`config.mk`:
```
export PLATFORM = ihp-sg13g2
export DESIGN_NAME = uart_rx_oversampled
export DESIGN_NICKNAME = d
export VERILOG_FILES = /design/src/rtl/uart_pkg.sv /design/src/rtl/uart_sync_2ff.sv /design/src/rtl/uart_rx_oversampled.sv
export SDC_FILE = /design/constraint.sdc
export NUM_CORES = 1
export LEC_CHECK = 0
export BUFFER_PORTS_ARGS = -buffer_cell sg13g2_buf_2
export CORE_AREA = 20 20 107 110
export CTS_CLUSTER_SIZE = 8
export DETAILED_ROUTE_END_ITERATION = 10
export DIE_AREA = 0 0 127 130
export GPL_TIMING_DRIVEN = 0
export PLACE_DENSITY = 0.66
export SYNTH_ARGS = -nofsm -noshare
export SYNTH_HDL_FRONTEND = slang
export SYNTH_SLANG_ARGS = --single-unit
```
`constraint.sdc`:
```
create_clock -name clock -period 1.3 [get_ports clock]
set_input_delay 0.13 -clock clock [delete_from_list [all_inputs] [get_ports clock]]
set_output_delay 0.13 -clock clock [all_outputs]
set_load 0.02 [all_outputs]
```
`src/rtl/uart_pkg.sv`:
```
// rtl/uart_pkg.sv - shared UART receive-state type and default frame constants
package uart_pkg;

    localparam int UART_DATA_BITS    = 8;
    localparam int UART_OVERSAMPLING = 8;

    typedef enum logic [2:0] {
        IDLE,
        START,
        DATA,
        PARITY,
        STOP
    } rx_state_t;

endpackage

```
`src/rtl/uart_sync_2ff.sv`:
```
// rtl/uart_sync_2ff.sv - two-flop synchroniser with a parameterised reset value
module uart_sync_2ff #(
    parameter logic RESET_VAL = 1'b1
) (
    input  logic clock,
    input  logic reset,
    input  logic d,
    output logic q
);

    logic r_meta;
    logic r_sync;

    always_ff @(posedge clock) begin
        if (reset) begin
            r_meta <= RESET_VAL;
            r_sync <= RESET_VAL;
        end else begin
            r_meta <= d;
            r_sync <= r_meta;
        end
    end

    assign q = r_sync;

endmodule

```
`src/rtl/uart_rx_oversampled.sv`:
```
// rtl/uart_rx_oversampled.sv - oversampled UART receiver with valid/ready output
// Optional parity stage compiled in with UART_RX_PARITY_EN.
module uart_rx_oversampled
    import uart_pkg::*;
#(
    parameter int DATA_BITS    = UART_DATA_BITS,
    parameter int OVERSAMPLING = UART_OVERSAMPLING,
    parameter int PARITY_ODD   = 0
) (
    input  logic                 clock,
    input  logic                 reset,
    input  logic                 sample_tick,
    input  logic                 rx,
    input  logic                 rx_ready,
    output logic [DATA_BITS-1:0] rx_data,
    output logic                 rx_valid,
    output logic                 frame_error,
    output logic                 parity_error,
    output logic                 overrun_error,
    output logic                 busy
);

    localparam int TW = $clog2(OVERSAMPLING);
    localparam int BW = $clog2(DATA_BITS + 1);
    localparam logic [TW-1:0] TICK_MID  = TW'(OVERSAMPLING / 2 - 1);
    localparam logic [TW-1:0] TICK_LAST = TW'(OVERSAMPLING - 1);
    localparam logic [BW-1:0] BIT_LAST  = BW'(DATA_BITS - 1);

    if (DATA_BITS < 5 || DATA_BITS > 9 || OVERSAMPLING < 4 || (OVERSAMPLING % 2) != 0 ||
        (PARITY_ODD != 0 && PARITY_ODD != 1)) begin : g_bad_params
        $error("uart_rx_oversampled: illegal parameter combination");
    end

    logic                 w_rx_s;
    rx_state_t            r_state;
    logic [TW-1:0]        r_tick;
    logic [BW-1:0]        r_bit;
    logic [DATA_BITS-1:0] r_shift;
    logic [DATA_BITS-1:0] r_data;
    logic                 r_valid;
    logic                 r_fe;
    logic                 r_ovr;
    logic                 r_wait_high;

    uart_sync_2ff #(.RESET_VAL(1'b1)) u_rx_sync (
        .clock (clock),
        .reset (reset),
        .d     (rx),
        .q     (w_rx_s)
    );

`ifdef UART_RX_PARITY_EN
    localparam logic PAR_ODD = (PARITY_ODD != 0);
    logic r_par;
    logic r_pe;
`endif

    always_ff @(posedge clock) begin
        if (reset) begin
            r_state     <= IDLE;
            r_tick      <= '0;
            r_bit       <= '0;
            r_shift     <= '0;
            r_data      <= '0;
            r_valid     <= 1'b0;
            r_fe        <= 1'b0;
            r_ovr       <= 1'b0;
            r_wait_high <= 1'b0;
`ifdef UART_RX_PARITY_EN
            r_par       <= 1'b0;
            r_pe        <= 1'b0;
`endif
        end else begin
            r_ovr <= 1'b0;
            if (r_valid && rx_ready)
                r_valid <= 1'b0;
            if (sample_tick) begin
                case (r_state)
                    IDLE: begin
                        // After a break the line must return high before a new start is accepted.
                        if (r_wait_high) begin
                            if (w_rx_s)
                                r_wait_high <= 1'b0;
                        end else if (!w_rx_s) begin
                            r_state <= START;
                            r_tick  <= '0;
                        end
                    end
                    START: begin
                        if (r_tick == TICK_MID) begin
                            r_tick <= '0;
                            r_bit  <= '0;
                            r_state <= w_rx_s ? IDLE : DATA;
                        end else begin
                            r_tick <= r_tick + 1'b1;
                        end
                    end
                    DATA: begin
                        if (r_tick == TICK_LAST) begin
                            r_shift <= {w_rx_s, r_shift[DATA_BITS-1:1]};
                            r_tick  <= '0;
                            r_bit   <= r_bit + 1'b1;
                            if (r_bit == BIT_LAST)
`ifdef UART_RX_PARITY_EN
                                r_state <= PARITY;
`else
                                r_state <= STOP;
`endif
                        end else begin
                            r_tick <= r_tick + 1'b1;
                        end
                    end
`ifdef UART_RX_PARITY_EN
                    PARITY: begin
                        if (r_tick == TICK_LAST) begin
                            r_par   <= ((^r_shift) ^ w_rx_s) != PAR_ODD;
                            r_tick  <= '0;
                            r_state <= STOP;
                        end else begin
                            r_tick <= r_tick + 1'b1;
                        end
                    end
`endif
                    STOP: begin
                        // Return to IDLE at mid stop bit so an immediate next start edge is caught.
                        if (r_tick == TICK_LAST) begin
                            r_data      <= r_shift;
                            r_fe        <= ~w_rx_s;
                            r_valid     <= 1'b1;
                            r_ovr       <= r_valid && !rx_ready;
                            r_wait_high <= ~w_rx_s;
                            r_tick      <= '0;
                            r_state     <= IDLE;
`ifdef UART_RX_PARITY_EN
                            r_pe        <= r_par;
`endif
                        end else begin
                            r_tick <= r_tick + 1'b1;
                        end
                    end
                    default: r_state <= IDLE;
                endcase
            end
        end
    end

    assign rx_data       = r_data;
    assign rx_valid      = r_valid;
    assign frame_error   = r_fe;
    assign overrun_error = r_ovr;
    assign busy          = (r_state != IDLE);
`ifdef UART_RX_PARITY_EN
    assign parity_error  = r_pe;
`else
    assign parity_error  = 1'b0;
`endif

endmodule

```
==> qor.yml, run 1 <==
die:
  pin_count: 18
  floorplan.initialDensity_pct: 38.74
  floorplan.die.height_microns: 130
  row_count: 23
  die_width_microns: 127
  total_die_area_sq_mm: 0.01651
  n_tap_cell: 0
  core_area_sq_mm: 0.007512
layout:
  area_growth_syn_to_layout_pct: 20.64
  insertedDiodeCount: 0
  layout.cells.most_common_list: "41 x nand2_1, 32 x dfrbpq_1, 32 x tiehi"
  filler_cell_count: 466
  final_layout_size_suffix_gt1_share_pct: 16.47
  final_design_area_excluding_fillers_sq_mm: 0.003511
  layout.area.seq_sq_mm: 0.001568
  layout.cells.most_common: "nand2_1"
  multi_input_area_sq_mm: 0.001158
  finalNetCount: 256
power_and_ir_drop:
  power.clock.fraction_pct: 25.4
  net-switching-power_mw: 0.2703
  vdd_ir_drop_max_v: 0.006262
  swShare_pct: 14.41
  cell_area_power_density_mw_per_mm2: 534.2
  comb_power_share_pct: 3.5
  cellLeakagePower_nw: 261.8
  cellInternalPower_mw: 1.605
  share_seq_of_total_power_pct: 71.2
grt:
  antenna_found_initial: 0
  grt_first_pass_wirelength_microns: 7833
  grt_remaining_overflow: 0
  grt_usage_pct: 4.296
  largest_net_degree_at_the_start_of_global_routing: 9
  grt_pass1_vias: 1312
route:
  routed_wire_length_per_instance_microns: 19.89
  total_routed_wirelength_microns: 4952
  detail_route.drc_violations: 0
  num_vias: 1358
  starting_drc_count_in_detailed_routing: 46
  route.antenna.remaining_nets: 0
  wl_metal2_microns: 2886
  detailroute.wirelength.metal4_microns: 27
  firstDrtPassIters: 4
  metal3_length_microns: 2037
  viasPerCell: 5.454
timing:
  final_min_period_over_clock_period_pct: 93.48
  worst_clock_skew_ps: 5.503
  setup_viol: 0
  slew_at_the_pin_closest_to_its_max_slew_limit_ps: 224.4
  fin_crit_ps: 1215
  postLayoutSetupSlackWorst_ps: 84.79
  highest_achievable_clock_rate_mhz: 822.9
  max-slew-margin-rel_pct: 91.05
  fanout_violations: 0
  final-hold-violation-count: 0
  final-max-slew-violation-count: 0
setup_path:
  worst_ep_required_time_ps: 1390
  crit_top_cell: "buf_1"
  crit_type: "register to register"
  worstSetupStartpointType: "register"
  worst_setup_path_end_kind: "register"
  r2r-start: "r_state[1]$_SDFFE_PP0P_"
  crit_path_cell_trace: "buf_8 -> buf_1 -> nor2_2 -> and4_1 -> buf_2 -> buf_1 -> nand2_1 -> a21oi_1"
  slowest_stage: "dfrbpq_1"
  cpPeakStageDelay_ps: 180
  worst-endpoint-arrival_ps: 1300
  worstSetupStartpoint: "r_state[1]$_SDFFE_PP0P_"
  worstPathMaxFanout: 8
synth:
  yosysWarnings: 1
  synth-compound-area-share_pct: 12.53
  ys_seq_area_share_pct: 53.87
  synth.mux.area_fraction_pct: 0.6234
  synthXorXnorAreaFrac_pct: 0
  synth_area_sq_mm: 0.002910
  synth-simple-area-share_pct: 26.37
  mean_instance_size_in_the_synthesized_netlist_sq_um: 15.99
  synthCells: 182
  yosysUniqueCellTypes: 28
  synth_seq_cells: 32
  synth_comb_area_leader: "simple AND/OR/NAND/NOR gates"
clock_network:
  clock_latency_ps: 220
  clockRootBuffer: "buf_4"
  cts_tree: "done"
  clkSinkCount: 32
  tritoncts.num_buffers: 9
  clk_transition_reported_paths_ps: 40
  h_tree_depth_reported_by_cts: 3
  ctsHoldBuffers: 0
  ctsLongestPathBuffers: 2
place:
  preCtsSetupSlack_ps: -20.91
  placement.io_buffers: 15
  gp_congestion: 0.4719
  placed_area_sq_mm: 0.003344
  dp_hpwl_microns: 3677
outcome:
  run_status: "finished, final reports clean"
flow_run:
  cap_viol_max_count: 0
worst_hold_path:
  min-delay-path-class: "primary input to register"
  holdCritStartpoint: "rx"
==> worst max-delay path: cells and delay by family, from the launching register on <==
family | cells | cell delay (ps)
AND/OR/NAND/NOR | 3 | 370
buffers and inverters | 4 | 470
flip-flops | 1 | 180
AO/OA/AOI/OAI | 1 | 70
==> worst paths after layout <==
kind | endpoint | depth (start not counted) | slack, ps
min reg2reg | u_rx_sync.q$_SDFF_PP1_ | 1 | 280
max reg2reg | rx_data[3]$_SDFFE_PP0P_ | 8 | 80
max | rx_data[3]$_SDFFE_PP0P_ | 8 | 80
min | u_rx_sync.r_meta$_SDFF_PP1_ | 2 | 80
==> area by class of cell <==
type / instances / area share [%]
sequential: 32 / 44.65
multi-input combinational: 130 / 32.97
tie: 33 / 6.822
timing repair buffer: 27 / 6.770
buffer: 12 / 4.134
clock buffer: 9 / 3.721
inverter: 6 / 0.9302
==> power by group through the flow <==
stage,clock [mW],combinational [mW],sequential [mW]
after detailed placement,0,0.0606,1.35
after CTS,0.493,0.0608,1.33
after global routing,0.528,0.0739,1.33
after floorplan,0,0.0420,1.35
after global placement,0,0.0568,1.35
final,0.476,0.0649,1.33
==> cell usage after synthesis, drive strengths merged <==
library cell / instances / area [sq um]
a21oi: 30 / 272.2
a22oi: 1 / 10.85
nor2b: 6 / 58.06
and3: 1 / 12.70
nand2: 42 / 308.4
o21ai: 9 / 81.65
and4: 1 / 14.52
nand3b: 4 / 50.80
nor2: 11 / 79.83
or4: 1 / 14.52
nand3: 6 / 54.43
mux2: 1 / 18.14
dfrbpq: 32 / 1568
inv: 6 / 32.66
nand4: 3 / 32.66
tielo: 1 / 7.258
or2: 3 / 27.22
tiehi: 1 / 7.258
buf: 12 / 145.2
or3: 2 / 25.40
nand2b: 3 / 27.22
nor3: 6 / 61.69
==> state kept, by name, summed over array words and instances (netlist names) <==
register / flops
frame_error: 1
rx_data: 8
r_wait_high: 1
r_tick: 3
r_state: 3
overrun_error: 1
r_bit: 4
u_rx_sync.q: 1
u_rx_sync.r_meta: 1
r_shift: 8
rx_valid: 1
==> per-stage QoR <==
| stage | setup TNS [ps] | util [%] | power (mW) | std cells | hold slack, ps |
|---|---|---|---|---|---|
| after floorplan | 0 | - | 1.390 | 213 | 235.2 |
| after global placement | 0 | 43.55 | 1.406 | 228 | 269.9 |
| after detailed placement | -86.27 | 44.52 | 1.410 | 238 | 270.7 |
| after CTS | 0 | 46.35 | 1.887 | 248 | 68.86 |
| after global routing | -4.974 | 46.74 | 1.935 | 249 | 60.85 |
| final | 0 | 46.74 | 1.875 | 249 | 75.11 |
==> routing by layer <==
layer	track usage, %	vias to the layer above	part of all wire (%)
Metal5	0	-	0
Metal4	0	0	0.55
Metal3	6.353	10	41
Metal2	11.38	614	58
Metal1	-	734	-
==> timing repair <==
action	CTS	global route
endpoints found under the hold margin	0	0
gates resized for setup	0	6
pin swaps	1	2
setup buffers	1	1
endpoints found under the setup margin	7	22
==> kinds of logic after synthesis <==
kind of cell,Yosys count
buffers and inverters,18
muxes,1
other,2
AOI/OAI and AO/OA,40
and+or+nand+nor,89
DFF,32
Power figures use the tool's default switching activity.
==> run 2: changes to the inputs <==
--- a/config.mk
+++ b/config.mk
@@ -13,3 +13,3 @@
 export GPL_TIMING_DRIVEN = 0
-export PLACE_DENSITY = 0.66
+export PLACE_DENSITY = 0.68
 export SYNTH_ARGS = -nofsm -noshare
==> constraint.sdc (replaced) <==
create_clock -name clock -period 1 [get_ports clock]
set_input_delay 0.15 -clock clock [delete_from_list [all_inputs] [get_ports clock]]
set_output_delay 0.15 -clock clock [all_outputs]
set_load 0.02 [all_outputs]
==> qor.yml, run 2 (synthesis gave the netlist of run 1 again) <==
outcome:
  run_status: "finished, violations left"
  violations: "setup timing"
clock_network:
  clockRootBuffer: "buf_4"
  clkSinkCount: 32  # unchanged
  tritoncts.num_buffers: 9  # unchanged
  ctsLongestPathBuffers: 2  # unchanged
  clk_transition_reported_paths_ps: 40  # about the same
  ctsHoldBuffers: 0  # unchanged
  cts_tree: "done"
  h_tree_depth_reported_by_cts: 3  # unchanged
  clock_latency_ps: 210  # about the same
setup_path:
  worst-endpoint-arrival_ps: 1170  # -130 ps
  worstSetupStartpointType: "register"
  worstSetupStartpoint: "r_state[1]$_SDFFE_PP0P_"
  critical_path.reg2reg.endpoint: "r_tick[0]$_SDFFE_PP0P_"
  timing.reg2reg.worst_path_depth: 9  # +1
  endpoint: "r_tick[0]$_SDFFE_PP0P_"
  worstPathMaxFanout: 5  # -3
  worst_ep_required_time_ps: 1090  # -300 ps
  worst_setup_path_end_kind: "register"
  crit_type: "register to register"
  reg2reg_slack_ps: -80  # -170 ps
  r2r-start: "r_state[1]$_SDFFE_PP0P_"
route:
  viasPerCell: 5.281  # -3.2%
  firstDrtPassIters: 4  # unchanged
  starting_drc_count_in_detailed_routing: 69  # +50%
  routed_wire_length_per_instance_microns: 19.88  # about the same
  total_routed_wirelength_microns: 5368  # +8.4%
  route.antenna.remaining_nets: 0  # unchanged
  num_vias: 1426  # +5.0%
  detail_route.drc_violations: 0  # unchanged
die:
  pin_count: 18  # unchanged
  floorplan.die.height_microns: 130  # unchanged
  row_count: 23  # unchanged
  total_die_area_sq_mm: 0.01651  # unchanged
  n_tap_cell: 0  # unchanged
  floorplan.initialDensity_pct: 38.74  # unchanged
  die_width_microns: 127  # unchanged
  core_area_sq_mm: 0.007512  # unchanged
layout:
  insertedDiodeCount: 0  # unchanged
  layout.cells.most_common: "tiehi"
  post-route-util_pct: 54.03  # +7.3 points
  finalNetCount: 277  # +8.2%
  final_layout_size_suffix_gt1_share_pct: 37.41  # +21 points
  area_growth_syn_to_layout_pct: 39.46
  layout.cells.most_common_list: "32 x tiehi, 29 x buf_1, 26 x dfrbpq_1"
timing:
  fin_crit_ps: 1081  # -134.0 ps
  setup_viol: 17  # +17
  final-hold-violation-count: 0  # unchanged
  final_min_period_over_clock_period_pct: 108.1  # +15 points
  postLayoutSetupSlackWorst_ps: -81.18  # -166.0 ps
  max-slew-margin-rel_pct: 90.44  # -0.61 points
  fanout_violations: 0  # unchanged
  slew_at_the_pin_closest_to_its_max_slew_limit_ps: 239.8  # +15.36 ps
  worst_clock_skew_ps: 4.429  # -1.073 ps
  rsz0062_at_grt: "yes"
  setup_total_negative_slack_ps: -415.5  # -415.5 ps
  highest_achievable_clock_rate_mhz: 924.9  # +12%
  final-max-slew-violation-count: 0  # unchanged
place:
  gp_congestion: 0.4609  # -2.3%
  dp_hpwl_microns: 3631  # -1.2%
  placement.io_buffers: 15  # unchanged
  preCtsSetupSlack_ps: -404.4  # -383.5 ps
grt:
  use_metal2_pct: 12.13  # +0.75 points
  grt_pass1_vias: 1451  # +11%
  gr-max-usage-layer: "Metal2"
  grt_first_pass_wirelength_microns: 8438  # +7.7%
  grt_usage_pct: 4.596  # +0.30 points
  grt_metal3_usage_pct: 6.832  # +0.48 points
  largest_net_degree_at_the_start_of_global_routing: 9  # unchanged
  antenna_found_initial: 0  # unchanged
  grt_remaining_overflow: 0  # unchanged
  metal4_usage_pct: 0  # unchanged
flow_run:
  cap_viol_max_count: 0  # unchanged
power_and_ir_drop:
  vdd_ir_drop_max_v: 0.002972  # -53%
  cell_area_power_density_mw_per_mm2: 606.3  # +14%
  cellLeakagePower_nw: 237.0  # -9.5%
worst_hold_path:
  min-delay-path-class: "primary input to register"
run 2: cell type report:
| class | instances | area (sq um) |
|---|---|---|
| plain buffers | 7 | 68.95 |
| clock buffers | 9 | 130.6 |
| fillers | 436 | 3453 |
| tie cells | 33 | 239.5 |
| repair buffers | 53 | 631.4 |
| flip-flops and latches | 32 | 1579 |
| inverters | 6 | 36.29 |
| multi-input cells | 130 | 1373 |
run 2: worst min path at each step:
stage                                start                     endpoint  slack (ps)  depth (start not counted)
4_1_cts                                 rx  u_rx_sync.r_meta$_SDFF_PP1_          90                          2
2_1_floorplan                           rx  u_rx_sync.r_meta$_SDFF_PP1_         260                          1
3_5_place_dp   u_rx_sync.r_meta$_SDFF_PP1_       u_rx_sync.q$_SDFF_PP1_         270                          1
3_3_place_gp   u_rx_sync.r_meta$_SDFF_PP1_       u_rx_sync.q$_SDFF_PP1_         270                          1
6_report                                rx  u_rx_sync.r_meta$_SDFF_PP1_         100                          2
5_1_grt                                 rx  u_rx_sync.r_meta$_SDFF_PP1_          80                          2
run 2: through the flow:
stage	cells	cell area, sq um	total power, mW	hold WS, ps
2_1_floorplan	213	3135	1.807	255.2
3_3_place_gp	228	3271	1.828	269.4
3_5_place_dp	238	3344	1.832	274.5
4_1_cts	263	3823	2.468	93.69
5_1_grt	270	4059	2.542	83.09
6_report	270	4059	2.461	101.1
run 2: power by group:
part	total (mW)	internal [mW]	switching [mW]
logic	0.109	0.0414	0.0680
registers	1.74	1.73	0.00570
clock network	0.613	0.328	0.284
total	2.46	2.10	0.358
run 2: repair_timing:
| action | 4_1_cts | 5_1_grt |
|---|---|---|
| hold endpoints to repair | 0 | 0 |
| pin swaps | 13 | 35 |
| setup buffers | 21 | 11 |
| setup endpoints to repair | 31 | 30 |
| resized for setup | 42 | 44 |
run 2: critical path, cell delays in order (launching register included):
cell	delay, ps
dfrbpq_2	200
buf_8	80
buf_16	70
nor3_2	150
o21ai_1	100
nand4_1	60
buf_2	100
buf_2	80
nand2_2	50
a21oi_2	50
run 2: metal layers:
| layer | wire length, microns | up-vias |
|---|---|---|
| Metal5 | 0 | - |
| Metal4 | 82 | 0 |
| Metal3 | 2179 | 22 |
| Metal2 | 3105 | 621 |
| Metal1 | - | 783 |
==> run 3: changes to the inputs <==
- CORE_AREA: 20 20 107 110 -> 20 20 104 99
- DIE_AREA: 0 0 127 130 -> 0 0 124 119
- PLACE_DENSITY: 0.68 -> 0.77
==> qor.yml, run 3 (synthesis gave the netlist of run 1 again) <==
route:
  routed_wire_length_per_instance_microns: 20.68  # +4.0%
  viasPerCell: 5.422  # +2.7%
  route.antenna.remaining_nets: 0  # unchanged
  detail_route.drc_violations: 0  # unchanged
  firstDrtPassIters: 4  # unchanged
  num_vias: 1491  # +4.6%
  total_routed_wirelength_microns: 5686  # +5.9%
  starting_drc_count_in_detailed_routing: 66  # -4.3%
timing:
  fanout_violations: 0  # unchanged
  slew_at_the_pin_closest_to_its_max_slew_limit_ps: 256.4  # +16.66 ps
  final_min_period_over_clock_period_pct: 107.7  # -0.47 points
  postLayoutSetupSlackWorst_ps: -76.51  # +4.674 ps
  worst_clock_skew_ps: 3.089  # -1.340 ps
  final-hold-violation-count: 0  # unchanged
  rsz0062_at_grt: "yes"
  fin_crit_ps: 1077  # -4.674 ps
  final-max-slew-violation-count: 0  # unchanged
  setup_viol: 10  # -7
  max-slew-margin-rel_pct: 89.77  # -0.66 points
  highest_achievable_clock_rate_mhz: 928.9  # +0.43%
setup_path:
  worstSetupStartpointType: "register"
  timing.reg2reg.worst_path_depth: 7  # -2
  worst_setup_path_end_kind: "register"
  critical_path.top_delay_family: "simple AND/OR/NAND/NOR gates"
  worst_ep_required_time_ps: 1100  # about the same
  slowest_stage: "dfrbpq_2"
  crit_path_cell_trace: "buf_1 -> nor2b_2 -> buf_1 -> a21oi_2 -> nor3_2 -> nor2_2 -> mux2_1"
  critical_path.reg2reg.endpoint: "r_state[1]$_SDFFE_PP0P_"
  worstPathMaxFanout: 4  # -1
  cpPeakStageDelay_ps: 200  # about the same
  worst-endpoint-arrival_ps: 1180  # about the same
  reg2reg_slack_ps: -80  # about the same
  crit_type: "register to register"
  path_buf_inv: 2  # -2
  crit_top_cell: "buf_1"
  r2r-start: "r_state[1]$_SDFFE_PP0P_"
place:
  dp_hpwl_microns: 3636  # +0.12%
  placement.io_buffers: 15  # unchanged
  gp_congestion: 0.4830  # +4.8%
  placed_area_sq_mm: 0.003344  # unchanged
die:
  floorplan.die.height_microns: 119  # -8.5%
  die_width_microns: 124  # -2.4%
  row_count: 20  # -13%
  floorplan.initialDensity_pct: 46.09  # +7.3 points
  n_tap_cell: 0  # unchanged
  total_die_area_sq_mm: 0.01476  # -11%
  core_area_sq_mm: 0.006314  # -16%
  pin_count: 18  # unchanged
power_and_ir_drop:
  share_seq_of_total_power_pct: 70.6  # about the same
  cellInternalPower_mw: 2.101  # about the same
  swShare_pct: 14.60  # +0.053 points
  report.power.total_mw: 2.460  # about the same
  comb_power_share_pct: 4.4  # about the same
  power.clock.fraction_pct: 25.0  # about the same
  vdd_ir_drop_max_v: 0.003906  # +31%
  cell_area_power_density_mw_per_mm2: 614.0  # +1.3%
  cellLeakagePower_nw: 169.4  # -28%
  net-switching-power_mw: 0.3592  # +0.33%
clock_network:
  h_tree_depth_reported_by_cts: 3  # unchanged
  ctsLongestPathBuffers: 2  # unchanged
  cts_tree: "done"
  clock_latency_ps: 220  # about the same
  clk_transition_reported_paths_ps: 40  # about the same
  tritoncts.num_buffers: 9  # unchanged
  clockRootBuffer: "buf_4"
  ctsHoldBuffers: 0  # unchanged
  clkSinkCount: 32  # unchanged
layout:
  layout.cells.most_common: "buf_1"
  finalNetCount: 282  # +1.8%
  final_layout_size_suffix_gt1_share_pct: 35.27  # -2.1 points
  layout.cells.most_common_list: "35 x buf_1, 32 x tiehi, 26 x dfrbpq_1"
  area_growth_syn_to_layout_pct: 37.66
  final_design_area_excluding_fillers_sq_mm: 0.004006  # -1.3%
  insertedDiodeCount: 0  # unchanged
outcome:
  run_status: "finished, violations left"
  violations: "setup timing"
flow_run:
  cap_viol_max_count: 0  # unchanged
worst_hold_path:
  min-delay-path-class: "primary input to register"
  min_to: "u_rx_sync.r_meta$_SDFF_PP1_"
  holdCritStartpoint: "rx"
  worst_hold_path.num_cells: 2  # unchanged
grt:
  grt_first_pass_wirelength_microns: 8244  # -2.3%
  largest_net_degree_at_the_start_of_global_routing: 9  # unchanged
  grt_pass1_vias: 1361  # -6.2%
  antenna_found_initial: 0  # unchanged
  grt_remaining_overflow: 0  # unchanged
  grt_usage_pct: 5.017  # +0.42 points
[run 3: changes by cell type in the layout (fill, tap and decap cells not counted)]
cell	previous run	this run
nor2b_1	3	4
a21oi_1	13	15
buf_2	19	20
buf_1	29	35
buf_16	2	0
nor2b_2	3	2
a21oi_2	17	15
[run 3: worst reg2reg max path, stage by stage, from the launching register on]
cell and delay, ps:
dfrbpq_2 200, buf_1 80, nor2b_2 120, buf_1 120
a21oi_2 50, nor3_2 180, nor2_2 80, mux2_1 130
[run 3: cell type report]
type	instances	area, sq um
Tie cell	33	239.5
Inverter	6	36.29
Sequential cell	32	1579
Clock buffer	9	130.6
Fill cell	310	2308
Timing Repair Buffer	59	616.9
Buffer	6	45.36
Multi-Input combinational cell	130	1359
[run 3: worst max path at each step]
stage                            start  cells after the start                      end
2_1_floorplan  r_state[1]$_SDFFE_PP0P_                      7    r_bit[3]$_SDFFE_PP0P_
3_3_place_gp   r_state[1]$_SDFFE_PP0P_                      7    r_bit[1]$_SDFFE_PP0P_
3_5_place_dp   r_state[1]$_SDFFE_PP0P_                      8  rx_data[7]$_SDFFE_PP0P_
4_1_cts        r_state[1]$_SDFFE_PP0P_                      6    r_bit[1]$_SDFFE_PP0P_
5_1_grt        r_state[1]$_SDFFE_PP0P_                      9  r_state[1]$_SDFFE_PP0P_
6_report       r_state[1]$_SDFFE_PP0P_                      7  r_state[1]$_SDFFE_PP0P_
[run 3: power groups by stage]
stage	sequential, mW	clock [mW]	combinational (mW)
after floorplan	1.75	0	0.0546
after global placement	1.75	0	0.0733
after detailed placement	1.75	0	0.0773
after CTS	1.74	0.642	0.0912
after global routing	1.74	0.694	0.118
final	1.74	0.616	0.108
[run 3: repair_timing]
item                                    in CTS  in global routing
pin swaps                                   14                 30
setup buffers                               16                 19
endpoints found under the setup margin      31                 30
resized for setup                           36                 46
[run 3: per-stage QoR]
stage / instances / utilization, % / TNS [ps] / hold WS [ps] / setup slack [ps]
after floorplan: 213 / - / 0 / 255.2 / 37.75
after global placement: 228 / 51.81 / -566.0 / 268.4 / -48.77
after detailed placement: 238 / 52.96 / -6527 / 276.9 / -298.5
after CTS: 258 / 58.16 / -37.73 / 84.80 / -26.85
after global routing: 275 / 63.45 / -1901 / 84.52 / -118.7
final: 275 / 63.45 / -537.3 / 96.74 / -76.51
[run 3: metal layers]
metal | global-route usage [%] | up-vias | part of all wire, % | routed length (microns)
Metal5 | 0 | - | 0 | 0
Metal4 | 0.1942 | 0 | 3.7 | 209
Metal3 | 7.281 | 44 | 40 | 2278
Metal2 | 13.50 | 657 | 56 | 3198
Metal1 | - | 790 | - | -
